This run uses the IHP SG13G2 PDK with a modified .lib file. The gates' delay, capacitance and power values were changed, so the results differ from those of the original IHP SG13G2. The other PDK files (.lef, .gds, wire RC) are unchanged.

## src/rtl/core_ctrl_pkg.sv

```systemverilog
// rtl/core_ctrl_pkg.sv - shared state encodings and constants for the core controller
package core_ctrl_pkg;

  typedef enum logic [2:0] {
    ST_IDLE = 3'd0,
    ST_LOAD = 3'd1,
    ST_RUN  = 3'd2,
    ST_STEP = 3'd3,
    ST_HALT = 3'd4
  } state_e;

  localparam logic [7:0] CYCLE_MAX = 8'd255;

  function automatic logic [7:0] sat_inc(input logic [7:0] v);
    return (v == CYCLE_MAX) ? v : v + 8'd1;
  endfunction

endpackage

```

## src/rtl/step_edge.sv

```systemverilog
// rtl/step_edge.sv - rising-edge detector for the single-step request
module step_edge (
  input  logic clk,
  input  logic rst_n,
  input  logic in,
  output logic pulse
);

  logic prev;
  logic armed;

  // armed stays low until the input has been seen low once, so a level
  // already high when reset releases cannot masquerade as a fresh edge
  always_ff @(posedge clk or negedge rst_n) begin
    if (!rst_n) begin
      prev  <= 1'b0;
      armed <= 1'b0;
    end else begin
      prev  <= in;
      armed <= armed | ~in;
    end
  end

  assign pulse = in & ~prev & armed;

endmodule

```

## src/rtl/core_ctrl.sv

```systemverilog
// rtl/core_ctrl.sv - program loader and run/step/halt sequencer for a small core
module core_ctrl
  import core_ctrl_pkg::*;
#(
  parameter int ADDR_W = 4,
  parameter int DATA_W = 7
) (
  input  logic              clk,
  input  logic              rst_n,
  input  logic              load_en,
  input  logic              load_valid,
  input  logic [DATA_W-1:0] load_data,
  output logic              load_ready,
  input  logic              run,
  input  logic              step,
  input  logic              core_halted,
  output logic              mem_we,
  output logic [ADDR_W-1:0] mem_addr,
  output logic [DATA_W-1:0] mem_wdata,
  output logic              core_en,
  output logic              core_rst,
  output logic              step_done,
  output logic [2:0]        state,
  output logic [7:0]        cycle_count
);

  state_e            state_q;
  state_e            state_d;
  logic [ADDR_W-1:0] wr_cnt;
  logic              step_pulse;
  logic              accept;
  logic              at_full;
  logic              load_exit;
  logic              halt_exit;
  logic              enter_load;

  step_edge u_step_edge (
    .clk   (clk),
    .rst_n (rst_n),
    .in    (step),
    .pulse (step_pulse)
  );

  assign load_ready = (state_q == ST_LOAD);
  assign accept     = load_valid && load_ready;
  assign at_full    = (wr_cnt == {ADDR_W{1'b1}});
  assign core_en    = (state_q == ST_RUN) || (state_q == ST_STEP);
  assign enter_load = (state_d == ST_LOAD) && (state_q != ST_LOAD);
  assign state      = state_q;

  always_comb begin
    state_d   = state_q;
    load_exit = 1'b0;
    halt_exit = 1'b0;
    case (state_q)
      ST_IDLE: begin
        if (load_en)         state_d = ST_LOAD;
        else if (run)        state_d = ST_RUN;
        else if (step_pulse) state_d = ST_STEP;
      end
      ST_LOAD: begin
        if (!load_en || (accept && at_full)) begin
          state_d   = ST_IDLE;
          load_exit = 1'b1;
        end
      end
      ST_RUN: begin
        if (core_halted) state_d = ST_HALT;
        else if (!run)   state_d = ST_IDLE;
      end
      ST_STEP: begin
        state_d = core_halted ? ST_HALT : ST_IDLE;
      end
      ST_HALT: begin
        if (load_en) begin
          state_d = ST_LOAD;
        end else if (!run) begin
          state_d   = ST_IDLE;
          halt_exit = 1'b1;
        end
      end
      default: state_d = ST_IDLE;
    endcase
  end

  always_ff @(posedge clk or negedge rst_n) begin
    if (!rst_n) begin
      state_q <= ST_IDLE;
    end else begin
      state_q <= state_d;
    end
  end

  // write address saturates at the last slot; the accept there ends LOAD
  always_ff @(posedge clk or negedge rst_n) begin
    if (!rst_n) begin
      wr_cnt    <= '0;
      mem_we    <= 1'b0;
      mem_addr  <= '0;
      mem_wdata <= '0;
    end else begin
      mem_we <= accept;
      if (accept) begin
        mem_addr  <= wr_cnt;
        mem_wdata <= load_data;
      end
      if (enter_load) begin
        wr_cnt <= '0;
      end else if (accept && !at_full) begin
        wr_cnt <= wr_cnt + ADDR_W'(1);
      end
    end
  end

  always_ff @(posedge clk or negedge rst_n) begin
    if (!rst_n) begin
      core_rst    <= 1'b0;
      step_done   <= 1'b0;
      cycle_count <= '0;
    end else begin
      core_rst  <= load_exit | halt_exit;
      step_done <= (state_q == ST_STEP);
      if (load_exit || halt_exit) begin
        cycle_count <= '0;
      end else if (core_en) begin
        cycle_count <= sat_inc(cycle_count);
      end
    end
  end

endmodule

```

## config.mk

```make
export PLATFORM = ihp-sg13g2
export DESIGN_NAME = core_ctrl
export DESIGN_NICKNAME = d
export VERILOG_FILES = /design/src/rtl/core_ctrl_pkg.sv /design/src/rtl/step_edge.sv /design/src/rtl/core_ctrl.sv
export SDC_FILE = /design/constraint.sdc
export NUM_CORES = 1
export LEC_CHECK = 0
export ABC_AREA = 1
export BUFFER_PORTS_ARGS = -buffer_cell sg13g2_buf_2
export CAP_MARGIN = 15
export CORE_MARGIN = 22
export CORE_UTILIZATION = 40
export DETAILED_ROUTE_END_ITERATION = 16
export LIB_FILES = /design/modified/sg13g2_stdcell_typ_1p20V_25C.lib
export SLEW_MARGIN = 20
export SYNTH_ARGS = -nofsm -noshare
export SYNTH_HDL_FRONTEND = slang
export SYNTH_SLANG_ARGS = --single-unit
```

## constraint.sdc

```tcl
create_clock -name clk -period 1.1 [get_ports clk]
set_clock_uncertainty 0.1 [all_clocks]
set_input_delay 0.165 -clock clk [delete_from_list [all_inputs] [get_ports clk]]
set_output_delay 0.165 -clock clk [all_outputs]
set_load 0.1 [all_outputs]
```

## ihp-sg13g2_excerpts/config.mk

```make
# From ihp-sg13g2/config.mk (excerpt)
# A value set with ?= is a default, which the design's own settings replace.
export DONT_USE_CELLS += \
sg13g2_lgcp_1 \
sg13g2_sighold \
sg13g2_slgcp_1 \
sg13g2_dfrbp_2
export MIN_ROUTING_LAYER    ?= Metal2
export MAX_ROUTING_LAYER    ?= Metal5
```

## ihp-sg13g2_excerpts/tech.lef

```lef
# From ihp-sg13g2/lef/sg13g2_tech.lef (excerpt)
LAYER Metal2
  TYPE ROUTING ;
  DIRECTION VERTICAL ;
  PITCH 0.48 ;
  WIDTH 0.20 ;
END Metal2
LAYER Metal3
  TYPE ROUTING ;
  DIRECTION HORIZONTAL ;
  PITCH 0.42 ;
  WIDTH 0.20 ;
END Metal3
LAYER Metal4
  TYPE ROUTING ;
  DIRECTION VERTICAL ;
  PITCH 0.48 ;
  WIDTH 0.20 ;
END Metal4
LAYER Metal5
  TYPE ROUTING ;
  DIRECTION HORIZONTAL ;
  PITCH 0.42 ;
  WIDTH 0.20 ;
END Metal5
# From ihp-sg13g2/lef/sg13g2_stdcell.lef (excerpt)
SITE CoreSite
  CLASS CORE ;
  SIZE 0.48 BY 3.78 ;
END CoreSite
```

## ihp-sg13g2_excerpts/setRC.tcl

```tcl
# From ihp-sg13g2/setRC.tcl (excerpt)
# kohm/um and pF/um, for estimates until the routed wires are extracted.
set_layer_rc -layer Metal2 -resistance 2.53519E-03 -capacitance 1.69121E-04
set_layer_rc -layer Metal3 -resistance 1.54329E-03 -capacitance 1.82832E-04
set_layer_rc -layer Metal4 -resistance 6.31424E-04 -capacitance 1.66454E-04
set_layer_rc -layer Metal5 -resistance 6.84051E-04 -capacitance 8.57431E-05
set_wire_rc -signal -resistance 2.07259E-03 -capacitance 1.73072E-04
set_wire_rc -clock -resistance 2.48603E-03 -capacitance 1.44812E-04
```

## ihp-sg13g2_excerpts/modified/cells.lib

```liberty
/* Modified .lib (not the original IHP SG13G2 values) */
/* An excerpt, not the whole library; the values are the modified ones that the flow read. It holds,
   for a selection of cell families, the type with the most total area after synthesis (run 1). Some
   cells of the worst setup path after synthesis (run 1) are included. Delay tables are given for
   some arcs of that path, cut to the rows and columns near its slews and loads. Where several
   tables fit an arc's edges, the slowest sets its delay; tables that set no delay on this path are
   left out. Further tables are examples, with their first few index points only. Other cells,
   attributes and tables are omitted. */
/* /design/modified/sg13g2_stdcell_typ_1p20V_25C.lib (modified) */
library (sg13g2_stdcell_typ_1p20V_25C) {
  delay_model : table_lookup;
  capacitive_load_unit (1,pf);
  leakage_power_unit : "1pW";
  time_unit : "1ns";
  voltage_unit : "1V";
  input_threshold_pct_fall : 50;
  input_threshold_pct_rise : 50;
  nom_voltage : 1.2;
  output_threshold_pct_fall : 50;
  output_threshold_pct_rise : 50;
  slew_lower_threshold_pct_fall : 20;
  slew_lower_threshold_pct_rise : 20;
  slew_upper_threshold_pct_fall : 80;
  slew_upper_threshold_pct_rise : 80;
  power_lut_template (POWER_7x7ds1) {
    variable_1 : input_transition_time;
    variable_2 : total_output_net_capacitance;
  }
  lu_table_template (TIMING_DELAY_7x7ds1) {
    variable_1 : input_net_transition;
    variable_2 : total_output_net_capacitance;
  }
  power_lut_template (passive_POWER_7x1ds1) {
    variable_1 : input_transition_time;
  }
  cell (sg13g2_a21oi_1) {
    area : 9.072;
    cell_leakage_power : 78.9891;
    pin (Y) {
      direction : "output";
      function : "!((A1*A2)+B1)";
      timing () {
        related_pin : "B1";
        timing_sense : negative_unate;
        timing_type : combinational;
        when : "(A1 * !A2)";
        cell_fall (TIMING_DELAY_7x7ds1) {
          index_1 ("0.6408, 1.263");
          index_2 ("0.001, 0.0234");
          values ( \
            "0.0875888, 0.274131", \
            "0.111191, 0.375843" \
          );
        }
      }
    }
    pin (A1) {
      direction : "input";
      capacitance : 0.00352629;
    }
    pin (A2) {
      direction : "input";
      capacitance : 0.0035679;
    }
    pin (B1) {
      direction : "input";
      capacitance : 0.0033676;
    }
  }
  cell (sg13g2_buf_8) {
    area : 23.5872;
    cell_leakage_power : 678.836;
    pin (X) {
      direction : "output";
      function : "A";
      timing () {
        related_pin : "A";
        timing_sense : positive_unate;
        timing_type : combinational;
        cell_rise (TIMING_DELAY_7x7ds1) {
          index_1 ("0.0186, 0.0966, 0.174");
          index_2 ("0.001, 0.1872, 0.312");
          values ( \
            "0.0446963, 0.102969, 0.138062", \
            "0.0749428, 0.134156, 0.16913", \
            "0.0946208, 0.155405, 0.190304" \
          );
        }
      }
    }
    pin (A) {
      direction : "input";
      capacitance : 0.0107072;
    }
  }
  cell (sg13g2_dfrbpq_1) {
    area : 48.9888;
    cell_leakage_power : 668.776;
    pin (Q) {
      direction : "output";
      function : "IQ";
      timing () {
        related_pin : "CLK";
        timing_sense : non_unate;
        timing_type : rising_edge;
        cell_rise (TIMING_DELAY_7x7ds1) {
          index_1 ("0.0186, 0.0966");
          index_2 ("0.0648, 0.108, 0.18, 0.3");
          values ( \
            "0.228985, 0.310273, 0.445713, 0.671344", \
            "0.254759, 0.336102, 0.471628, 0.6977" \
          );
        }
      }
    }
    pin (CLK) {
      direction : "input";
      capacitance : 0.00340671;
      internal_power () {
        rise_power (passive_POWER_7x1ds1) {
          index_1 ("0.0186, 0.0966");
          values ( \
            "0.0114887, 0.0110869" \
          );
        }
      }
    }
    pin (D) {
      direction : "input";
      capacitance : 0.00174613;
    }
    pin (RESET_B) {
      direction : "input";
      capacitance : 0.00625659;
    }
    ff (IQ,IQN) {
      clear : "RESET_B'";
      clocked_on : "CLK";
      next_state : "D";
    }
  }
  cell (sg13g2_inv_1) {
    area : 5.4432;
    cell_leakage_power : 69.9336;
    pin (Y) {
      direction : "output";
      function : "!(A)";
      timing () {
        related_pin : "A";
        timing_sense : negative_unate;
        timing_type : combinational;
        cell_fall (TIMING_DELAY_7x7ds1) {
          index_1 ("0.0186, 0.0966, 0.174, 0.3294");
          index_2 ("0.001, 0.0234");
          values ( \
            "0.013521, 0.0490608", \
            "0.0269853, 0.080138", \
            "0.0342766, 0.103289", \
            "0.0434983, 0.137931" \
          );
        }
      }
      internal_power () {
        related_pin : "A";
        rise_power (POWER_7x7ds1) {
          index_1 ("0.0186, 0.0966, 0.174");
          index_2 ("0.001, 0.0234, 0.039");
          values ( \
            "0.00191315, 0.00246019, 0.00245267", \
            "0.00191258, 0.00215567, 0.00225226", \
            "0.00214376, 0.00208549, 0.00214384" \
          );
        }
      }
    }
    pin (A) {
      direction : "input";
      capacitance : 0.00407178;
    }
  }
  cell (sg13g2_mux2_1) {
    area : 18.144;
    cell_leakage_power : 169.974;
    pin (X) {
      direction : "output";
      function : "(!S*A0)+(S*A1)";
      timing () {
        related_pin : "A0";
        timing_sense : positive_unate;
        timing_type : combinational;
        cell_rise (TIMING_DELAY_7x7ds1) {
          index_1 ("0.0186, 0.0966");
          index_2 ("0.001, 0.0234, 0.039");
          values ( \
            "0.0637652, 0.120764, 0.156591", \
            "0.0924288, 0.149696, 0.185601" \
          );
        }
      }
    }
    pin (A0) {
      direction : "input";
      capacitance : 0.00308641;
    }
    pin (A1) {
      direction : "input";
      capacitance : 0.00320192;
    }
    pin (S) {
      direction : "input";
      capacitance : 0.00560584;
    }
  }
  cell (sg13g2_nand3_1) {
    area : 9.072;
    cell_leakage_power : 105.494;
    pin (Y) {
      direction : "output";
      function : "!(A*B*C)";
      timing () {
        related_pin : "A";
        timing_sense : negative_unate;
        timing_type : combinational;
        cell_rise (TIMING_DELAY_7x7ds1) {
          index_1 ("0.0186, 0.0966");
          index_2 ("0.001, 0.0234, 0.039");
          values ( \
            "0.0279243, 0.097432, 0.144562", \
            "0.0537307, 0.144281, 0.192927" \
          );
        }
      }
    }
    pin (A) {
      direction : "input";
      capacitance : 0.00385889;
    }
    pin (B) {
      direction : "input";
      capacitance : 0.00403272;
    }
    pin (C) {
      direction : "input";
      capacitance : 0.00399209;
    }
  }
  cell (sg13g2_nor2_1) {
    area : 7.2576;
    cell_leakage_power : 57.2172;
    pin (Y) {
      direction : "output";
      function : "!(A+B)";
      internal_power () {
        related_pin : "B";
        rise_power (POWER_7x7ds1) {
          index_1 ("0.0186, 0.0966");
          index_2 ("0.001, 0.0234, 0.039");
          values ( \
            "0.00283408, 0.00336417, 0.00336735", \
            "0.00272824, 0.0030428, 0.00308786" \
          );
        }
      }
    }
    pin (A) {
      direction : "input";
      capacitance : 0.00343597;
    }
    pin (B) {
      direction : "input";
      capacitance : 0.00329854;
    }
  }
  cell (sg13g2_nor2_2) {
    area : 10.8864;
    pin (Y) {
      direction : "output";
      function : "!(A+B)";
      timing () {
        related_pin : "A";
        timing_sense : negative_unate;
        timing_type : combinational;
        cell_rise (TIMING_DELAY_7x7ds1) {
          index_1 ("0.0186, 0.0966, 0.174");
          index_2 ("0.001, 0.0234");
          values ( \
            "0.029546, 0.0796523", \
            "0.0470461, 0.102674", \
            "0.0559428, 0.120548" \
          );
        }
      }
    }
    pin (A) {
      direction : "input";
      capacitance : 0.00655775;
    }
    pin (B) {
      direction : "input";
      capacitance : 0.00633288;
    }
  }
  cell (sg13g2_o21ai_1) {
    area : 9.072;
    cell_leakage_power : 138.038;
    pin (Y) {
      direction : "output";
      function : "!((A1+A2)*B1)";
      timing () {
        related_pin : "A1";
        timing_sense : negative_unate;
        timing_type : combinational;
        cell_rise (TIMING_DELAY_7x7ds1) {
          index_1 ("0.0186, 0.0966, 0.174");
          index_2 ("0.001, 0.0234");
          values ( \
            "0.0474575, 0.158775", \
            "0.0676973, 0.181783", \
            "0.0808576, 0.201473" \
          );
        }
      }
    }
    pin (A1) {
      direction : "input";
      capacitance : 0.00461902;
    }
    pin (A2) {
      direction : "input";
      capacitance : 0.00457662;
    }
    pin (B1) {
      direction : "input";
      capacitance : 0.00439719;
    }
  }
  cell (sg13g2_xnor2_1) {
    area : 14.5152;
    cell_leakage_power : 249.302;
    pin (Y) {
      direction : "output";
      function : "!(A^B)";
      timing () {
        related_pin : "A";
        timing_sense : non_unate;
        timing_type : combinational;
        cell_rise (TIMING_DELAY_7x7ds1) {
          index_1 ("0.0186, 0.0966, 0.174");
          index_2 ("0.001, 0.0234");
          values ( \
            "0.0359014, 0.123034", \
            "0.0540789, 0.144265", \
            "0.0653712, 0.162602" \
          );
        }
      }
    }
    pin (A) {
      direction : "input";
      capacitance : 0.00787051;
    }
    pin (B) {
      direction : "input";
      capacitance : 0.00712363;
    }
  }
}
```

Results with the modified .lib:
Yosys cells after proc, flatten, opt, wreduce, memory -nomap -nowiden
Index checks and enable logic that the tools add are counted.

Register bits: 31. Logic and storage cells: 59. Output and inout bits: 27. Input port bits: 14.

Multiplexer cells: 19. Reduce and logical (&&, ||, !) cells: 13. Add/sub/neg operators: 2. Bitwise gates (word level): 6. Equal/unequal tests: 9.

Operator list (count): two-way mux 3 bit (8); two-way mux 8 bit (3); one-hot mux 3 bit (5 select lines) (1); adder 8 x 1 -> 8 bit, second input constant (1); equality test 8 bit, second input constant (1); two-way mux 4 bit (2); equality test 3 x 1 -> 1 bit, second input constant (2); equality test 3 x 2 -> 1 bit, second input constant (2); two-way mux 1 bit (5); adder 4 x 1 -> 4 bit, second input constant (1); equality test 4 bit, second input constant (1); logical AND 1 bit (4); nonzero test 2 bit (2); equality test 3 bit, second input constant (1); logical NOT 3 bit (1); logical OR 1 bit (3); inequality test 3 x 1 -> 1 bit, second input constant (1); bitwise AND 1 bit (2); logical NOT 1 bit (2); inequality test 2 bit, second input constant (1); inverter 1 bit (2); OR 1 bit (2); AND reduction 2 bit (1).

Logic depth before layout (Yosys ltp)
Gate-level depths: netlist (run 1).

Word-level depth: 10. Gate-level depth with buffers: 12. Depth with buffers taken out: 12.

Modules after synthesis
Synthesis (run 1) repeated with hierarchy kept, for this count alone.

Cells, all modules: 165. Area, all modules: 2747.0 µm².

Modules (own cells, without submodules): core_ctrl (times used 1, cells an instance 158, area each 2601.8 µm², seq. area each 1420.7 µm²); step_edge (times used 1, cells an instance 7, area each 145.2 µm², seq. area each 98.0 µm²).

Worst setup path before layout (run 1)
OpenSTA, ideal clock, no wires.

Kind: register -> register. Start point: reg state_q[0], in the netlist state[0]. End point: reg cycle_count[1]. Arrival time: 1355 ps. Period minus slack after synthesis: 1535 ps. Buffers on the path: 0. Setup time: 80 ps. Stages on the path, launching flop included: 9. Data required time: 920 ps. Path slack: -435 ps. Cell sequence: dfrbpq_1 inv_1 nor2_1 a21oi_1 nor2_2 inv_1 nor2b_2 nor2_1 nor2_1.

Longest elaborated chain between the ends: 9. Elaborated cells on any way between the ends: 16. Those cells by class: eq/ne (5); mux (4); reduce/logical (7).

RTL lines: start, declared (RTL line core_ctrl.sv:27) `state_e state_q;`; start signal, assigned (RTL line core_ctrl.sv:90) `state_q <= state_d;`; equality test 3 x 1 -> 1 bit (*) (RTL line core_ctrl.sv:44) `assign load_ready = (state_q == ST_LOAD);`; via load_ready (RTL line core_ctrl.sv:13) `output logic load_ready,`; logical AND 1 bit (RTL line core_ctrl.sv:45) `assign accept = load_valid && load_ready;`; logical AND 1 bit (RTL line core_ctrl.sv:62) `if (!load_en || (accept && at_full)) begin`; logical OR 1 bit (RTL line core_ctrl.sv:62); two-way mux 1 bit (RTL line core_ctrl.sv:62); two-way mux 1 bit (*) (RTL line core_ctrl.sv:55) `case (state_q)`; logical OR 1 bit (*) (RTL line core_ctrl.sv:123) `if (load_exit || halt_exit) begin`; inequality test 2 bit (no source line) or nonzero test 2 bit (tied branches); AND reduction 2 bit (no source line); end signal, assigned (RTL line core_ctrl.sv:126) `cycle_count <= sat_inc(cycle_count);`; end, declared (RTL line core_ctrl.sv:24) `output logic [7:0] cycle_count`.

The timed path passes the listed nets; every way through them passes the cells marked *. A chain may end at the register's enable or synchronous reset.

Worst setup path in the final report (run 1)
Start point: reg wr_cnt[1]. End point: reg cycle_count[6].

Longest elaborated chain between the ends: 8. Elaborated cells on any way between the ends: 10. Those cells by class: eq/ne (2); mux (3); reduce/logical (5).

RTL lines: start, declared (RTL line core_ctrl.sv:29) `logic [ADDR_W-1:0] wr_cnt;`; start signal, assigned (RTL line core_ctrl.sv:110) `wr_cnt <= wr_cnt + ADDR_W'(1);`; equality test 4 bit (*) (RTL line core_ctrl.sv:46) `assign at_full = (wr_cnt == {ADDR_W{1'b1}});`; logical AND 1 bit (*) (RTL line core_ctrl.sv:62); logical OR 1 bit (*) (RTL line core_ctrl.sv:62); two-way mux 1 bit (*) (RTL line core_ctrl.sv:62); two-way mux 1 bit (*) (RTL line core_ctrl.sv:55); logical OR 1 bit (*) (RTL line core_ctrl.sv:123); inequality test 2 bit (no source line) or nonzero test 2 bit (tied branches); AND reduction 2 bit (no source line).

Every way passes the cells marked *; elsewhere a longest branch is shown, timed or not.

Use of the excerpt's cells after synthesis (run 1)
Cells by type: dfrbpq_1 (count 31, total area 1518.7 µm²); nor2_1 (count 38, total area 275.8 µm²); inv_1 (count 29, total area 157.9 µm²); mux2_1 (count 7, total area 127.0 µm²); a21oi_1 (count 10, total area 90.7 µm²); buf_8 (count 1, total area 23.6 µm²); nor2_2 (count 2, total area 21.8 µm²); nand3_1 (count 2, total area 18.1 µm²); o21ai_1 (count 2, total area 18.1 µm²); xnor2_1 (count 1, total area 14.5 µm²); other types (10) (count 37, total area 373.7 µm²); total (count 160, total area 2639.9 µm²).

Slew, load and delay along the worst setup path after synthesis (run 1)
OpenSTA, ideal clock, no wires.

Kind: register -> register. Clock arrival at the launching flip-flop: 0.0000 ns.

Arcs: dfrbpq_1 (timing arc CLK -> Q, transitions rise -> rise, slew at the input 0.0000 ns, load 0.1143 pF, arc delay 0.3160 ns); inv_1 (timing arc A -> Y, transitions rise -> fall, slew at the input 0.3180 ns, load 0.0174 pF, arc delay 0.1104 ns); nor2_1 (timing arc A -> Y, transitions fall -> rise, slew at the input 0.0802 ns, load 0.1071 pF, arc delay 0.5094 ns); a21oi_1 (timing arc B1 -> Y, transitions rise -> fall, slew at the input 0.6593 ns, load 0.0066 pF, arc delay 0.1356 ns); nor2_2 (timing arc A -> Y, transitions fall -> rise, slew at the input 0.1390 ns, load 0.0218 pF, arc delay 0.1080 ns); inv_1 (timing arc A -> Y, transitions rise -> fall, slew at the input 0.0869 ns, load 0.0055 pF, arc delay 0.0356 ns); nor2b_2 (timing arc B_N -> Y, transitions fall -> fall, slew at the input 0.0246 ns, load 0.0193 pF, arc delay 0.0726 ns); nor2_1 (timing arc B -> Y, transitions fall -> rise, slew at the input 0.0521 ns, load 0.0034 pF, arc delay 0.0449 ns); nor2_1 (timing arc B -> Y, transitions rise -> fall, slew at the input 0.0398 ns, load 0.0018 pF, arc delay 0.0223 ns).

Arrival time: 1.3548 ns. Data required time: 0.9198 ns. Path slack: -0.4350 ns.

Results with the modified .lib:
==> flow_metrics.env, run 1 <==
export IMPL_fin_setup_tns_ps=0
export IMPL_worst_pin_slew_ps=209.8
export IMPL_finalCritPeriodShare=0.8708
export IMPL_crit_path_cell_trace="inv_1 -> nor3_2 -> inv_1 -> nor2_2 -> inv_1 -> nor2_1 -> nor2_1 -> nor2_2 -> buf_2 -> nor3_1 -> nor2_1 -> nor2_1"
export IMPL_cts_tree="done"
export IMPL_cts_root_buf="buf_4"
export IMPL_area_growth_pct=24.95
export IMPL_maxCapViolCount=0
export IMPL_syn_avg_cell_area_um2=16.50
export IMPL_fin_crit_ps=957.9
export IMPL_grt_pass1_wl_um=7920
export IMPL_die_h_um=125.2
export IMPL_hold_ws_ps=30.83
export IMPL_grt_use_metal4=0
export IMPL_drt_initial_drc_count=64
export IMPL_rows=21
export IMPL_initial_core_util=0.4100
export IMPL_cts_sinks=31
export IMPL_drt_total_wl_um=4874
export IMPL_crit_top_cell="nor2_1"
export IMPL_powerDensity_nw_per_um2=1767
export IMPL_synth_top_cell_by_area="dfrbpq_1"
export IMPL_rsz0062_at_grt="false"
export IMPL_ir_worst_vdd_v=0.007743
export IMPL_die_x_um=125.2
export IMPL_nets=236
export IMPL_via_per_inst=5.200
export IMPL_min_path_type="input port to flop"
export IMPL_multiInputGateArea_um2=959.8
export IMPL_grt_pass1_vias=1280
export IMPL_postPlaceCellArea_um2=3099
export IMPL_antenna_cells=0
export IMPL_final_common_cell="buf_2"
export IMPL_grt_use_metal3=0.07412
export IMPL_drive_gt1_frac=0.3378
export IMPL_synth_net_count=174
export IMPL_yosysSeqAreaShare=0.5753
export IMPL_synth_seq_cells=31
export IMPL_synth_area_top_cells="dfrbpq_1 (58%), nor2_1 (10%), nor3_1 (7.9%), inv_1 (6.0%), mux2_1 (4.8%)"
export IMPL_coreArea_um2=6439
export IMPL_status="completed"
export IMPL_finalWorstSetupSlack_ps=142.1
export IMPL_critPathBufInv=4
export IMPL_cts_path_max_buffers=2
export IMPL_grt_overflow=0
export IMPL_leakagePower_nw=204.6
export IMPL_synth_distinct_cells=20
export IMPL_wl_per_cell_um=21.66
export IMPL_dp_hpwl_um=3895
export IMPL_critPathMaxFanout=6
export IMPL_regArea_um2=1531
export IMPL_vias=1170
export IMPL_end_kind="flop"
export IMPL_pin_count=41
export IMPL_drv_slew=0
export IMPL_fin_util=0.5123
export IMPL_grt_antenna_before_repair=0
export IMPL_synth_warnings=1
export IMPL_startpoint_type="flop"
export IMPL_nFillCells=390
export IMPL_syn_inst=160
export IMPL_fin_area_um2=3299
export IMPL_yosysTopAreaCellShare=0.5753
export IMPL_place_gp_congestion=0.5520
export IMPL_die_area_um2=15690
export IMPL_drc=0
export IMPL_grt_use_metal2=0.1188
export IMPL_well_tap_count=0
export IMPL_cpPeakStageDelay_ps=130
export IMPL_relSlewSlack=0.9163
export IMPL_setup_viol=0
export IMPL_grt_max_degree=9
export IMPL_cts_max_level=3
export IMPL_syn_area_um2=2640
export IMPL_grt_use_total=0.04688
export IMPL_cts_buffers=9
export IMPL_crit_family="simple AND/OR/NAND/NOR gates"
export IMPL_hold_viol=0
export IMPL_timing_fmax_mhz=1044
export IMPL_worst_ep_arrival_time_ps=960
export IMPL_critPathKind="flop to flop"
export IMPL_fanout_violations=0
export IMPL_drt_first_pass_iters=3
export IMPL_required_ps=1100
export IMPL_grt_busiest_layer="Metal2"
export IMPL_crit_slowest_cell="dfrbpq_1"
export IMPL_ant_nets=0
export IMPL_clk_pin_slew_worst_paths_ps=30
export IMPL_final_cell_mix="buf_2 (43), nor2_1 (35), inv_1 (27)"
export IMPL_clock_latency_ps=180
export IMPL_pre_cts_ws_ps=48.32
export IMPL_numPortBuffers=40
## worst min-delay path: cells and delay by family
kind | cells | cell delay (ps)
buffers and inverters | 2 | 70
AOI/OAI and AO/OA | 1 | 40
## cell families (layout without fill, tap and decap cells)
kind of cell,Yosys count,in the layout,synth area share
buffers and inverters,32,97,0.07423
AOI/OAI and AO/OA,13,13,0.04535
muxes,7,7,0.04811
and+or+nand+nor,76,76,0.2515
xor gates and xnor gates,1,1,0.005498
DFF,31,31,0.5753
## metrics by stage
step	total power, W	instances
after floorplan	0.004646	160
after global placement	0.005187	210
after detailed placement	0.005205	210
after CTS	0.005889	225
after global routing	0.006116	225
final	0.005829	225
## synthesized netlist by cell type, drive strengths merged
master and count:
a22oi 1, inv 30, mux2 7, nor4 3, a21oi 10, buf 2
nor2 40, o21ai 2, xnor2 1, nand3 2, nand2 1, nor3 24
dfrbpq 31, nor2b 6
## registers in the layout, indices dropped and copies added, names as in the netlist
name,count
u_step_edge.armed,1
mem_we,1
wr_cnt,4
mem_addr,4
state,3
u_step_edge.prev,1
core_rst,1
step_done,1
cycle_count,8
mem_wdata,7
## final timing paths
check,cells after the start,slack (ps),from,end
max,12,140,wr_cnt[1],cycle_count[6]
min,3,30,core_halted,state[2]
max reg2reg,12,140,wr_cnt[1],cycle_count[6]
min reg2reg,2,110,u_step_edge.armed,u_step_edge.armed
max in group asynchronous,2,590,rst_n,mem_wdata[0]
min in group asynchronous,1,60,rst_n,wr_cnt[0]
## layer usage
metal / routed length [µm] / up-vias
Metal1: - / 662
Metal2: 2605 / 497
Metal3: 2205 / 11
Metal4: 64 / 0
Metal5: 0 / -
## final cells by class
| class | count | share of cell area |
|---|---|---|
| timing repair buffer | 53 | 0.1425 |
| multi-input combinational | 97 | 0.2910 |
| sequential | 31 | 0.4642 |
| clock buffer | 14 | 0.05116 |
| inverter | 30 | 0.05116 |
## power breakdown
group	total [W]	switching (W)	internal, W
clock network	0.000665	0.000306	0.000358
logic	0.00273	0.00204	0.000690
registers	0.00243	0.000214	0.00222
total	0.00583	0.00256	0.00326
## what timing repair did
| item | in CTS | in global routing |
|---|---|---|
| setup buffers | 0 | 0 |
| hold endpoints to repair | 1 | 0 |
| hold buffers | 1 | 0 |
| resized for setup | 0 | 4 |
| endpoints found under the setup margin | 0 | 6 |
(Power assumes the default switching activity.)
==> run 2: changes to the inputs <==
==> constraint.sdc (replaced) <==
create_clock -name clk -period 0.97 [get_ports clk]
set_clock_uncertainty 0.1 [all_clocks]
set_input_delay 0.1455 -clock clk [delete_from_list [all_inputs] [get_ports clk]]
set_output_delay 0.1455 -clock clk [all_outputs]
set_load 0.1 [all_outputs]
Results with the modified .lib:
==> flow_metrics.env, run 2 (synthesized netlist as in run 1, its figures left out) <==
export IMPL_status="completed"
export IMPL_leakagePower_nw=197.6
export IMPL_cts_max_level=3
export IMPL_internal_power_w=0.003805
export IMPL_ir_worst_vdd_v=0.009957
export IMPL_pin_count=41
export IMPL_die_h_um=125.2
export IMPL_grt_overflow=0
export IMPL_cts_tree="done"
export IMPL_grt_max_degree=9
export IMPL_setup_viol=0
export IMPL_cts_root_buf="buf_4"
export IMPL_wl_metal4_um=67
export IMPL_grt_use_total=0.04564
export IMPL_vias=1271
export IMPL_hold_viol=0
export IMPL_die_x_um=125.2
export IMPL_maxCapViolCount=0
export IMPL_place_gp_congestion=0.5651
export IMPL_hp_start="load_data[3]"
export IMPL_min_path_cells=2
export IMPL_required_ps=960
export IMPL_timing_fmax_mhz=1056
export IMPL_well_tap_count=0
export IMPL_ant_nets=0
export IMPL_power_frac_seq=0.406
export IMPL_regArea_um2=1531
export IMPL_cts_sinks=31
export IMPL_fin_setup_tns_ps=0
export IMPL_r2r_cells=8
export IMPL_crit_slowest_cell="dfrbpq_2"
export IMPL_rows=21
export IMPL_cpPeakStageDelay_ps=140
export IMPL_fin_area_um2=3444
export IMPL_cts_buffers=9
export IMPL_rsz0062_at_grt="true"
export IMPL_drive_gt1_frac=0.3417
export IMPL_nets=249
export IMPL_drc=0
export IMPL_clk_pin_slew_worst_paths_ps=30
export IMPL_coreArea_um2=6439
export IMPL_drt_metal2_wl_um=2594
export IMPL_fin_crit_ps=946.9
export IMPL_area_growth_pct=30.45
export IMPL_grt_antenna_before_repair=0
export IMPL_crit_family="simple AND/OR/NAND/NOR gates"
export IMPL_end_kind="flop"
export IMPL_relSlewSlack=0.9168
export IMPL_grt_pass1_wl_um=7740
export IMPL_final_cell_mix="buf_2 (46), nor2_1 (35), inv_1 (27)"
export IMPL_r2r_start="cycle_count[1]"
export IMPL_swShare=0.4394
export IMPL_critPathBufInv=1
export IMPL_worst_ep_arrival_time_ps=940
export IMPL_pwr_share_clk=0.118
export IMPL_finalCritPeriodShare=0.9762
export IMPL_grt_pass1_vias=1267
export IMPL_initial_core_util=0.4100
export IMPL_critPathMaxFanout=6
export IMPL_worst_path_stages=8
export IMPL_die_area_um2=15690
export IMPL_startpoint_type="flop"
export IMPL_via_per_inst=5.296
export IMPL_largest_reg_flops=8
export IMPL_multiInputGateArea_um2=974.3
export IMPL_final_common_cell="buf_2"
export IMPL_worst_pin_slew_ps=208.5
export IMPL_wl_per_cell_um=21.01
export IMPL_postPlaceCellArea_um2=3133
export IMPL_drt_total_wl_um=5042
export IMPL_cts_path_max_buffers=2
export IMPL_fin_cells=240
export IMPL_critPathLaunch="cycle_count[1]"
export IMPL_switchingPower_w=0.002983
export IMPL_fanout_violations=0
export IMPL_min_path_type="input port to flop"
export IMPL_wl_metal3_um=2360
export IMPL_critPathKind="flop to flop"
export IMPL_antenna_cells=0
export IMPL_drt_first_pass_iters=4
export IMPL_nFillCells=377
export IMPL_dp_cells=214
export IMPL_powerDensity_nw_per_um2=1971
export IMPL_dp_hpwl_um=3934
export IMPL_largest_register="cycle_count"
export IMPL_largest_registers="cycle_count: 8 flops, mem_wdata: 7 flops"
export IMPL_drt_initial_drc_count=42
export IMPL_drv_slew=0
export IMPL_clock_latency_ps=180
export IMPL_numPortBuffers=40
export IMPL_crit_path_cell_trace="nand2_2 -> nor4_2 -> inv_1 -> nor4_2 -> nor2b_2 -> nor2b_2 -> nor2_1 -> nor2_1"
export IMPL_combPwrFrac=0.476
## run 2: cell count changes in the layout (fill, tap and decap cells not counted), sizes merged
cell and delta:
buf +14, dlygate4sd3 +1
## run 2: path summary, 6_finish.rpt
| check | to | slack [ps] |
|---|---|---|
| max reg2reg | cycle_count[2] | 20 |
| max in group asynchronous | core_rst | 480 |
| min in group asynchronous | cycle_count[5] | 40 |
| max | cycle_count[2] | 20 |
| min | mem_wdata[3] | 10 |
| min reg2reg | mem_addr[1] | 120 |
## run 2: metrics by stage
stage	power, W	hold WS, ps	util	setup WS (ps)
after floorplan	0.005271	67.42	-	-136.8
after global placement	0.005918	102.8	0.4866	29.57
after detailed placement	0.005925	103.1	0.4866	-20.24
after CTS	0.006751	4.614	0.5218	37.01
after global routing	0.007067	0.8837	0.5348	-59.48
final	0.006788	12.87	0.5348	23.08
## run 2: final cells by class
type                    instances  share of cell area
inverters                      30             0.04900
repair buffers                 66              0.1702
flip-flops and latches         31              0.4447
clock buffers                  16             0.05321
multi-input cells              97              0.2829
## run 2: power by group through the flow
stage | logic, W | registers, W | clock network (W)
6_report | 0.00323 | 0.00275 | 0.000804
5_1_grt | 0.00341 | 0.00280 | 0.000859
4_1_cts | 0.00317 | 0.00276 | 0.000817
3_5_place_dp | 0.00315 | 0.00278 | 0
3_3_place_gp | 0.00315 | 0.00277 | 0
2_1_floorplan | 0.00106 | 0.00421 | 0
## run 2: worst register-to-register path, stage delays in order (launching register included)
cell      delay (ps)
dfrbpq_2         140
nand2_2           70
nor4_2           120
inv_1             60
nor4_2           120
nor2b_2           70
nor2b_2          100
nor2_1            40
nor2_1            40
## run 2: per-layer routing
metal	vias up	GRT usage	part of all wire
Metal2	567	0.1079	0.51
Metal5	-	0	0.0040
Metal3	12	0.07799	0.47
Metal1	690	-	-
Metal4	2	0	0.013
## run 2: timing repair
| action | 4_1_cts | 5_1_grt |
|---|---|---|
| pin swaps | 0 | 4 |
| hold endpoints to repair | 2 | 0 |
| setup endpoints to repair | 5 | 9 |
| gates resized for setup | 3 | 5 |
| hold buffers | 2 | 0 |
| setup buffers | 0 | 8 |
==> run 3: changes to the inputs <==
--- a/config.mk
+++ b/config.mk
@@ -8,7 +8,7 @@
 export ABC_AREA = 1
 export BUFFER_PORTS_ARGS = -buffer_cell sg13g2_buf_2
 export CAP_MARGIN = 15
-export CORE_MARGIN = 22
+export CORE_MARGIN = 20
 export CORE_UTILIZATION = 40
 export DETAILED_ROUTE_END_ITERATION = 16
 export LIB_FILES = /design/modified/sg13g2_stdcell_typ_1p20V_25C.lib
Results with the modified .lib:
==> flow_metrics.env, run 3 (synthesized netlist as in run 1, its figures left out) <==
export IMPL_grt_max_degree=9
export IMPL_cts_buffers=9
export IMPL_rows=20
export IMPL_final_cell_mix="buf_2 (42), nor2_1 (33), buf_1 (28)"
export IMPL_hold_viol=0
export IMPL_fanout_violations=0
export IMPL_drive_gt1_frac=0.3388
export IMPL_startpoint_type="flop"
export IMPL_combPwrFrac=0.487
export IMPL_antenna_cells=0
export IMPL_via_per_inst=5.310
export IMPL_drt_metal2_wl_um=2963
export IMPL_crit_path_cell_trace="nand2_2 -> nor4_2 -> inv_1 -> nor4_2 -> nor2b_2 -> nor2b_2 -> buf_8 -> nor2_2 -> nor2_1"
export IMPL_critPathBufInv=2
export IMPL_crit_slowest_cell="dfrbpq_2"
export IMPL_wl_per_cell_um=21.95
export IMPL_pwr_share_clk=0.113
export IMPL_internal_power_w=0.003843
export IMPL_numPortBuffers=40
export IMPL_nets=252
export IMPL_cpPeakStageDelay_ps=140
export IMPL_largest_registers="cycle_count: 8 flops, mem_wdata: 7 flops"
export IMPL_die_x_um=121.2
export IMPL_grt_pass1_vias=1309
export IMPL_finalWorstSetupSlack_ps=-2.533
export IMPL_failed_checks="setup timing"
export IMPL_wl_metal4_um=80
export IMPL_min_path_type="input port to flop"
export IMPL_initial_core_util=0.4330
export IMPL_pin_count=41
export IMPL_grt_overflow=0
export IMPL_ir_worst_vdd_v=0.01113
export IMPL_fin_setup_tns_ps=-2.533
export IMPL_area_growth_pct=31.34
export IMPL_relSlewSlack=0.9165
export IMPL_well_tap_count=0
export IMPL_postPlaceCellArea_um2=3108
export IMPL_finalCritPeriodShare=1.003
export IMPL_required_ps=960
export IMPL_crit_family="simple AND/OR/NAND/NOR gates"
export IMPL_maxCapViolCount=0
export IMPL_place_gp_congestion=0.5176
export IMPL_drt_initial_drc_count=55
export IMPL_powerDensity_nw_per_um2=1977
export IMPL_vias=1285
export IMPL_swShare=0.4394
export IMPL_largest_register="cycle_count"
export IMPL_cts_root_buf="buf_4"
export IMPL_worst_ep_arrival_time_ps=970
export IMPL_drt_first_pass_iters=4
export IMPL_grt_use_total=0.05076
export IMPL_final_common_cell="buf_2"
export IMPL_wl_metal3_um=2268
export IMPL_cts_sinks=31
export IMPL_dp_hpwl_um=4031
export IMPL_critPathMaxFanout=5
export IMPL_largest_reg_flops=8
export IMPL_coreArea_um2=6096
export IMPL_finalPower_w=0.006856
export IMPL_ant_nets=0
export IMPL_drt_total_wl_um=5312
export IMPL_drc=0
export IMPL_pre_cts_ws_ps=-12.06
export IMPL_grt_pass1_wl_um=7941
export IMPL_fin_area_um2=3467
export IMPL_die_area_um2=14700
export IMPL_fin_crit_ps=972.5
export IMPL_critPathKind="flop to flop"
export IMPL_cts_max_level=3
export IMPL_leakagePower_nw=174.0
export IMPL_rsz0062_at_grt="true"
export IMPL_worst_pin_slew_ps=209.4
export IMPL_power_frac_seq=0.401
export IMPL_route_top_layer_used="Metal4"
export IMPL_setup_viol=1
export IMPL_timing_fmax_mhz=1028
export IMPL_drv_slew=0
export IMPL_clk_pin_slew_worst_paths_ps=30
export IMPL_end_kind="flop"
export IMPL_cts_path_max_buffers=2
export IMPL_clock_latency_ps=180
export IMPL_fin_util=0.5688
export IMPL_grt_antenna_before_repair=0
export IMPL_die_h_um=121.2
export IMPL_switchingPower_w=0.003012
export IMPL_status="finished, violations left"
export IMPL_cts_tree="done"
run 3: area by class of cell:
cell class,instances,area (µm²)
flip-flops and latches,31,1531
repair buffers,69,622.3
clock buffers,15,176.0
fillers,370,2629
multi-input cells,97,967.1
inverters,30,170.6
run 3: worst paths after layout:
path	startpoint	endpoint	slack [ps]	cells after the start
worst max-delay path	cycle_count[1]	cycle_count[1]	-3	9
worst min-delay path	load_data[4]	mem_wdata[4]	10	2
worst max register to register	cycle_count[1]	cycle_count[1]	-3	9
worst min register to register	u_step_edge.armed	u_step_edge.armed	110	2
max in group asynchronous	rst_n	core_rst	470	2
min in group asynchronous	rst_n	cycle_count[5]	50	1
run 3: stage by stage:
stage	hold slack [ps]	cells
final	12.22	242
after detailed placement	106.2	211
after CTS	3.727	229
after global routing	0.4961	242
after floorplan	67.42	160
after global placement	101.7	211
run 3: worst reg2reg max path, stage delays in order (launching register included):
cell      delay [ps]
dfrbpq_2         140
nand2_2           80
nor4_2           120
inv_1             60
nor4_2           130
nor2b_2           60
nor2b_2           70
buf_8             70
nor2_2            20
nor2_1            50
run 3: power by group through the flow:
| stage | clock (W) | combinational [W] | sequential (W) |
|---|---|---|---|
| CTS | 0.000802 | 0.00318 | 0.00276 |
| global route | 0.000857 | 0.00349 | 0.00279 |
| global placement | 0 | 0.00311 | 0.00276 |
| finish | 0.000772 | 0.00334 | 0.00275 |
| floorplan | 0 | 0.00106 | 0.00421 |
| detailed placement | 0 | 0.00314 | 0.00278 |
run 3: per-layer routing:
layer / GRT usage / up-vias
Metal2: 0.1303 / 566
Metal5: 0 / -
Metal4: 0 / 0
Metal3: 0.07901 / 20
Metal1: - / 699
run 3: what timing repair did:
| item | 4_1_cts | 5_1_grt |
|---|---|---|
| pin swaps | 0 | 7 |
| endpoints found under the hold margin | 1 | 0 |
| resized for setup | 1 | 8 |
| setup endpoints to repair | 5 | 8 |
| hold buffers | 1 | 0 |
| setup buffers | 2 | 13 |
